--- src/rtl/tt_sweep_ctrl.sv ---
// Truth-table sweep controller: drives all 8 vectors into a 3-input gate and captures its code.
// Define TT_SWEEP_ERRCNT_EN to add err_cnt, a saturating count of mismatching sweeps.
module tt_sweep_ctrl #(
   parameter int unsigned SETTLE = 2
) (
   input  logic       clk,
   input  logic       rst_n,
   input  logic       start,
   input  logic       abort,
   input  logic [7:0] expected,
   input  logic       gate_out,
   output logic       in1,
   output logic       in2,
   output logic       in3,
   output logic       busy,
   output logic       done,
   output logic [7:0] signature,
   output logic       pass
`ifdef TT_SWEEP_ERRCNT_EN
   ,
   output logic [7:0] err_cnt
`endif
);

   typedef enum logic [2:0] {
      S_IDLE,
      S_APPLY,
      S_SETTLE,
      S_SAMPLE,
      S_DONE
   } state_e;

   localparam logic [3:0] SET_LAST = (SETTLE == 0) ? 4'd0 : 4'(SETTLE - 1);

   state_e     state_q, state_d;
   logic [2:0] idx_q, idx_d;
   logic [3:0] cnt_q, cnt_d;
   logic [7:0] sig_q, sig_d;
   logic [7:0] exp_q, exp_d;
   logic       pass_q, pass_d;
   logic       done_q, done_d;
   logic       busy_q, busy_d;
   logic [2:0] vec_q, vec_d;
`ifdef TT_SWEEP_ERRCNT_EN
   logic [7:0] err_q, err_d;
`endif

   always_comb begin
      state_d = state_q;
      idx_d   = idx_q;
      cnt_d   = cnt_q;
      sig_d   = sig_q;
      exp_d   = exp_q;
      pass_d  = pass_q;
      done_d  = 1'b0;
      unique case (state_q)
         S_IDLE: begin
            if (start && !abort) begin
               exp_d   = expected;
               sig_d   = 8'h00;
               pass_d  = 1'b0;
               idx_d   = 3'd0;
               state_d = S_APPLY;
            end
         end
         S_APPLY: begin
            if (abort) begin
               pass_d  = 1'b0;
               state_d = S_IDLE;
            end else begin
               cnt_d   = 4'd0;
               state_d = (SETTLE > 0) ? S_SETTLE : S_SAMPLE;
            end
         end
         S_SETTLE: begin
            if (abort) begin
               pass_d  = 1'b0;
               state_d = S_IDLE;
            end else if (cnt_q == SET_LAST) begin
               state_d = S_SAMPLE;
            end else begin
               cnt_d = cnt_q + 4'd1;
            end
         end
         S_SAMPLE: begin
            if (abort) begin
               pass_d  = 1'b0;
               state_d = S_IDLE;
            end else begin
               sig_d[idx_q] = gate_out;
               if (idx_q == 3'd7) begin
                  // pass is resolved on entry so it is valid alongside done
                  pass_d  = (sig_d == exp_q);
                  done_d  = 1'b1;
                  state_d = S_DONE;
               end else begin
                  idx_d   = idx_q + 3'd1;
                  state_d = S_APPLY;
               end
            end
         end
         S_DONE:  state_d = S_IDLE;
         default: state_d = S_IDLE;
      endcase
      busy_d = (state_d != S_IDLE);
      vec_d  = 3'd0;
      if ((state_d == S_APPLY) || (state_d == S_SETTLE) ||
          (state_d == S_SAMPLE))
         vec_d = idx_d;
   end

`ifdef TT_SWEEP_ERRCNT_EN
   always_comb begin
      err_d = err_q;
      if (done_d && !pass_d && (err_q != 8'hFF))
         err_d = err_q + 8'd1;
   end
`endif

   always_ff @(posedge clk or negedge rst_n) begin
      if (!rst_n) begin
         state_q <= S_IDLE;
         idx_q   <= 3'd0;
         cnt_q   <= 4'd0;
         sig_q   <= 8'h00;
         exp_q   <= 8'h00;
         pass_q  <= 1'b0;
         done_q  <= 1'b0;
         busy_q  <= 1'b0;
         vec_q   <= 3'd0;
`ifdef TT_SWEEP_ERRCNT_EN
         err_q   <= 8'h00;
`endif
      end else begin
         state_q <= state_d;
         idx_q   <= idx_d;
         cnt_q   <= cnt_d;
         sig_q   <= sig_d;
         exp_q   <= exp_d;
         pass_q  <= pass_d;
         done_q  <= done_d;
         busy_q  <= busy_d;
         vec_q   <= vec_d;
`ifdef TT_SWEEP_ERRCNT_EN
         err_q   <= err_d;
`endif
      end
   end

   assign in1       = vec_q[2];
   assign in2       = vec_q[1];
   assign in3       = vec_q[0];
   assign busy      = busy_q;
   assign done      = done_q;
   assign signature = sig_q;
   assign pass      = pass_q;
`ifdef TT_SWEEP_ERRCNT_EN
   assign err_cnt   = err_q;
`endif

endmodule
--- config.mk ---
export PLATFORM = ihp-sg13g2
export DESIGN_NAME = tt_sweep_ctrl
export DESIGN_NICKNAME = d
export VERILOG_FILES = /design/src/rtl/tt_sweep_ctrl.sv
export SDC_FILE = /design/constraint.sdc
export NUM_CORES = 1
export LEC_CHECK = 0
export BUFFER_PORTS_ARGS = -buffer_cell sg13g2_buf_2
export CAP_MARGIN = 30
export CORE_MARGIN = 20
export CORE_UTILIZATION = 50
export CTS_CLUSTER_SIZE = 4
export DETAILED_ROUTE_END_ITERATION = 8
export GPL_ROUTABILITY_DRIVEN = 0
export HOLD_SLACK_MARGIN = 0.08
export PLACE_DENSITY = 0.82
export SLEW_MARGIN = 0
export SYNTH_ARGS = -nofsm -noshare
export SYNTH_HDL_FRONTEND = slang
export SYNTH_SLANG_ARGS = --single-unit
--- constraint.sdc ---
create_clock -name clk -period 2.3 [get_ports clk]
set_clock_uncertainty 0.05 [all_clocks]
set_input_delay 0.23 -clock clk [delete_from_list [all_inputs] [get_ports clk]]
set_output_delay 0.23 -clock clk [all_outputs]
set_load 0.01 [all_outputs]
==> flow_metrics.py, run 1 <==
metrics = {
    "outcome": {
        "status": "finished, final reports clean",
    },
    "synthesis": {
        "syn-cell-area_sq_um": 2970,
        "ys_top_cells_by_count": "dfrbpq_1, o21ai_1, mux2_1, nor2_1",
        "ys_ff_latch": 31,
        "syn_inst": 174,
        "ys_types": 31,
        "netlist.area_leader.share": 0.512,
        "syn_nets": 187,
        "seq_area_frac_synth": 0.512,
        "ys.flop_type": "dfrbpq_1",
        "syn_avg_cell_area_sq_um": 17.1,
        "ys.warnings.count": 1,
        "yosys-top-cells-area": "dfrbpq_1, o21ai_1, mux2_1",
        "yosys.area.top_type": "dfrbpq_1",
        "yosysMostFrequentCell": "dfrbpq_1",
    },
    "setup_path": {
        "r2r-end": "pass$_DFFE_PN0P_",
        "slowest_delay_ns": 0.23,
        "crit_top_cell": "buf_1",
        "cp-startpoint": "idx_q[0]$_DFF_PN0_",
        "crit_path_top_delay_cell": "nor3_1",
        "end_kind": "register",
        "r2r-start": "idx_q[0]$_DFF_PN0_",
        "crit_type": "reg2reg",
        "path_cells": "buf_1, buf_1, nor3_1, mux2_1, or4_1, o21ai_1",
        "startpoint_type": "register",
        "cp.arrival_ns": 1.44,
        "r2r_cells": 6,
        "critPathMaxFanout": 8,
        "crit_required_ns": 2.33,
        "reg2reg_setup_slack_ns": 0.89,
        "cp-endpoint": "pass$_DFFE_PN0P_",
    },
    "finish": {
        "utilization": 0.606,
        "stdcell_count": 213,
        "final_nets": 227,
        "num-fill-cells": 296,
        "area_growth_pct": 12.7,
        "antenna_cells": 0,
        "regArea_sq_um": 1520,
        "multi_input_area_sq_um": 1340,
        "drive_gt1_frac": 0.202,
    },
    "floorplan": {
        "rows": 19,
        "coreArea_sq_um": 5520,
        "die_h_microns": 117,
        "io-pin-count": 27,
        "tapCellCount": 0,
        "dieArea_sq_um": 13700,
        "die_w_microns": 117,
        "initial_utilization": 0.538,
    },
    "grt": {
        "grt_pass1_vias": 1353,
        "grt_pass1_wl_microns": 8590,
        "antenna_found_initial": 0,
        "gr-usage-all-layers": 0.0572,
        "grt_max_degree": 9,
        "grt-ovfl-total": 0,
    },
    "timing": {
        "final.period_utilization": 0.613,
        "clock.fmax_ghz": 0.710,
        "setup-violations-final": 0,
        "maxSlewViolCount": 0,
        "rsz0062_at_grt": "false",
        "max_slew_margin": 0.862,
        "tightest_slew_ns": 0.346,
        "hold_violations": 0,
        "post-route-min-period_ns": 1.41,
        "tns_ns": 0,
        "drv_fanout": 0,
    },
    "clock_tree": {
        "cts_sinks": 31,
        "ctsResizeCount": 0,
        "clock_latency_ns": 0.22,
        "cts_buffers": 9,
        "cts_root_buf": "buf_4",
        "path_clk_slew_ns": 0.04,
        "cts_buffer_depth": 2,
        "postCtsHoldBufs": 0,
        "postCtsSetupBuffers": 0,
        "cts_tree": "done",
        "ctsHtreeMaxLevel": 3,
    },
    "power_and_ir_drop": {
        "power_mw": 1.32,
        "ir_drop_v": 0.00326,
        "power.leakage_nw": 152,
        "power_density_nw_per_um2": 396,
    },
    "place": {
        "detailed_place_hpwl_microns": 4150,
        "portBuffers": 26,
        "dp_cells": 203,
    },
    "hold_path": {
        "hp-class": "in2reg",
    },
    "drt": {
        "drt-total-wl_microns": 5370,
        "drtPass1Iterations": 4,
        "antenna_left": 0,
        "viasPerCell": 6.46,
        "drc": 0,
        "dr_total_vias": 1375,
        "dr.first_iter.drc_count": 86,
        "wl_per_cell_microns": 25.2,
    },
    "run": {
        "maxCapViolations": 0,
    },
}
power breakdown:
part	total, mW	internal [mW]	switching (mW)
logic	0.194	0.0998	0.0941
registers	0.864	0.822	0.0419
clock network	0.266	0.144	0.122
total	1.32	1.07	0.258
logic make-up after synthesis:
family / synth area share
xor+xnor: 0.0293
mux: 0.0672
buf+inv: 0.0385
flops: 0.512
compound gates: 0.128
simple gates: 0.225
through the flow:
stage | cell area [sq um] | setup slack (ns) | hold slack (ns)
3_3_place_gp | 3210 | 0.926 | 0.239
5_1_grt | 3340 | 0.806 | 0.105
6_report | 3340 | 0.891 | 0.122
3_5_place_dp | 3210 | 0.873 | 0.244
2_1_floorplan | 2970 | 1.20 | 0.221
4_1_cts | 3340 | 0.895 | 0.111
how the worst min path moves through the flow:
stage / end / from / cells past startpoint / slack [ns]
after floorplan: cnt_q[3]$_DFFE_PN0P_ / cnt_q[3]$_DFFE_PN0P_ / 2 / 0.22
after global placement: cnt_q[3]$_DFFE_PN0P_ / cnt_q[3]$_DFFE_PN0P_ / 2 / 0.24
after detailed placement: cnt_q[3]$_DFFE_PN0P_ / cnt_q[3]$_DFFE_PN0P_ / 2 / 0.24
after CTS: exp_q[5]$_DFFE_PN0P_ / expected[5] / 3 / 0.11
after global routing: exp_q[5]$_DFFE_PN0P_ / expected[5] / 3 / 0.11
final: exp_q[5]$_DFFE_PN0P_ / expected[5] / 3 / 0.12
per-layer routing:
layer	wire, microns	vias up	GRT usage	part of all wire
Metal5	0	-	0	0
Metal4	137	0	0	0.026
Metal3	2460	31	0.0908	0.46
Metal2	2780	638	0.145	0.52
Metal1	-	706	-	-
cell usage in the layout, fill, tap and decap left out, drive strengths merged:
master and instances:
mux2 11, dfrbpq 31, nand2 11, and2 6
nor4 1, xnor2 5, nand2b 9, a21o 3
nor2 14, nand3 2, xor2 1, nor2b 8
a22oi 3, or3 2, inv 9, a221oi 2
nand4 1, or2 3, or4 1, nand3b 3
and3 2, o21ai 25, a21oi 6, nor3 9
buf 45
worst max-delay path, delay by kind of cell (launching register included):
family                 cells  cell delay [ns]
buffers and inverters      2             0.28
AOI/OAI and AO/OA          1             0.10
muxes                      1             0.22
and+or+nand+nor            2             0.43
DFF                        1             0.19
cell type report:
type	instances	area share
Clock buffer	9	0.0391
Multi-Input combinational cell	128	0.399
Timing Repair Buffer	36	0.0922
Inverter	8	0.0136
Sequential cell	31	0.454
Clock inverter	1	0.00163
flip-flops by register name, summed over array words and instances, names as in the netlist:
signal	flops
busy	1
cnt_q	4
done	1
exp_q	8
idx_q	3
pass	1
signature	8
state_q	2
vec_q	3
(Power assumes the default switching activity.)
==> run 2: changes to the inputs <==
==> constraint.sdc (replaced) <==
create_clock -name clk -period 1.47 [get_ports clk]
set_clock_uncertainty 0.05 [all_clocks]
set_input_delay 0.147 -clock clk [delete_from_list [all_inputs] [get_ports clk]]
set_output_delay 0.147 -clock clk [all_outputs]
set_load 0.01 [all_outputs]
==> flow_metrics.py, run 2 (synthesized netlist as in run 1, its figures left out) <==
metrics = {
    "drt": {
        "antenna_left": 0,
        "drtPass1Iterations": 4,
        "drc": 0,
        "viasPerCell": 6.31,
        "dr_total_vias": 1427,
        "dr.first_iter.drc_count": 100,
        "drt-total-wl_microns": 5320,
        "wl_per_cell_microns": 23.5,
    },
    "run": {
        "maxCapViolations": 0,
    },
    "floorplan": {
        "rows": 19,
        "die_h_microns": 117,
        "tapCellCount": 0,
        "coreArea_sq_um": 5520,
        "dieArea_sq_um": 13700,
        "io-pin-count": 27,
        "die_w_microns": 117,
        "initial_utilization": 0.538,
    },
    "power_and_ir_drop": {
        "power.leakage_nw": 146,
        "ir_drop_v": 0.00405,
        "power_mw": 2.09,
        "power_density_nw_per_um2": 594,
    },
    "timing": {
        "max_slew_margin": 0.862,
        "tightest_slew_ns": 0.346,
        "post-route-min-period_ns": 1.25,
        "hold_violations": 0,
        "tns_ns": 0,
        "maxSlewViolCount": 0,
        "timing.hold.ws_ns": 0.118,
        "setup_ws_ns": 0.218,
        "clock.fmax_ghz": 0.799,
        "setup-violations-final": 0,
        "final.period_utilization": 0.852,
        "drv_fanout": 0,
        "rsz0062_at_grt": "false",
    },
    "setup_path": {
        "r2r-start": "state_q[1]$_DFF_PN0_",
        "crit_type": "reg2reg",
        "cp-startpoint": "state_q[1]$_DFF_PN0_",
        "cp_top_family": "simple AND/OR/NAND/NOR gates",
        "crit_path_top_delay_cell": "dfrbpq_1",
        "crit_top_cell": "buf_1",
        "cp.arrival_ns": 1.29,
        "path_cells": "nand2_1, nor2_2, buf_1, buf_1, nor2_1, nor3_1, nor2b_1",
        "path_buf_inv": 2,
        "startpoint_type": "register",
        "crit_required_ns": 1.51,
        "critPathMaxFanout": 8,
        "slowest_delay_ns": 0.27,
        "cp.depth": 7,
        "r2r_cells": 7,
        "reg2reg_setup_slack_ns": 0.22,
        "r2r-end": "vec_q[0]$_DFF_PN0_",
        "cp-endpoint": "vec_q[0]$_DFF_PN0_",
        "end_kind": "register",
    },
    "place": {
        "post-place-ws_ns": 0.206,
        "portBuffers": 26,
        "detailed_place_hpwl_microns": 4140,
    },
    "finish": {
        "mostFrequentLayoutCell": "dfrbpq_1",
        "final_cell_mix": "dfrbpq_1, buf_2, o21ai_1",
        "final_nets": 240,
        "multi_input_area_sq_um": 1340,
        "area_growth_pct": 18.4,
        "num-fill-cells": 280,
        "antenna_cells": 0,
        "utilization": 0.637,
        "regArea_sq_um": 1520,
        "drive_gt1_frac": 0.199,
    },
    "clock_tree": {
        "ctsHtreeMaxLevel": 3,
        "path_clk_slew_ns": 0.04,
        "ctsResizeCount": 0,
        "postCtsSetupBuffers": 0,
        "cts_root_buf": "buf_4",
        "postCtsHoldBufs": 7,
        "cts_sinks": 31,
        "cts_tree": "done",
        "clock_latency_ns": 0.22,
        "cts_buffers": 9,
        "cts_buffer_depth": 2,
    },
    "grt": {
        "grt_pass1_vias": 1435,
        "grt_pass1_wl_microns": 8420,
        "antenna_found_initial": 0,
        "grt_max_degree": 9,
        "use_metal3": 0.0875,
        "grt_use_metal2": 0.145,
        "gr-usage-all-layers": 0.0563,
        "busiest_layer": "Metal2",
        "gr-usage-metal4": 0,
        "grt-ovfl-total": 0,
    },
    "outcome": {
        "status": "finished, final reports clean",
    },
    "hold_path": {
        "hp-class": "in2async",
    },
}
run 2: area by class of cell:
class                      instances  share of cell area
clock buffer                       9              0.0372
clock inverter                     1             0.00155
inverter                           8              0.0129
multi-input combinational        128               0.380
sequential                        31               0.432
timing repair buffer              49               0.136
run 2: power by group:
part / internal (mW) / switching (mW)
clock network: 0.225 / 0.190
registers: 1.29 / 0.0641
logic: 0.170 / 0.151
run 2: through the flow:
stage	std cells	instance area, sq um
final	226	3510
after global routing	226	3510
after CTS	225	3500
after detailed placement	208	3250
after global placement	208	3250
after floorplan	174	2970
run 2: layer usage:
metal / part of all wire / wire (microns) / up-vias
Metal1: - / - / 727
Metal2: 0.51 / 2700 / 637
Metal3: 0.45 / 2410 / 63
Metal4: 0.040 / 212 / 0
Metal5: 0 / 0 / -
run 2: worst min-delay path by stage:
stage / from / endpoint / cells past startpoint / slack (ns)
after floorplan: rst_n / busy$_DFF_PN0_ / 0 / 0.19
after global placement: cnt_q[3]$_DFFE_PN0P_ / cnt_q[3]$_DFFE_PN0P_ / 2 / 0.24
after detailed placement: cnt_q[2]$_DFFE_PN0P_ / cnt_q[2]$_DFFE_PN0P_ / 2 / 0.25
after CTS: expected[3] / exp_q[3]$_DFFE_PN0P_ / 2 / 0.08
after global routing: rst_n / exp_q[4]$_DFFE_PN0P_ / 1 / 0.10
final: rst_n / exp_q[4]$_DFFE_PN0P_ / 1 / 0.12
run 2: worst register-to-register path, stage by stage, from the launching register on:
cell and delay (ns):
dfrbpq_1 0.27, nand2_1 0.12, nor2_2 0.08, buf_1 0.17
buf_1 0.15, nor2_1 0.05, nor3_1 0.10, nor2b_1 0.12
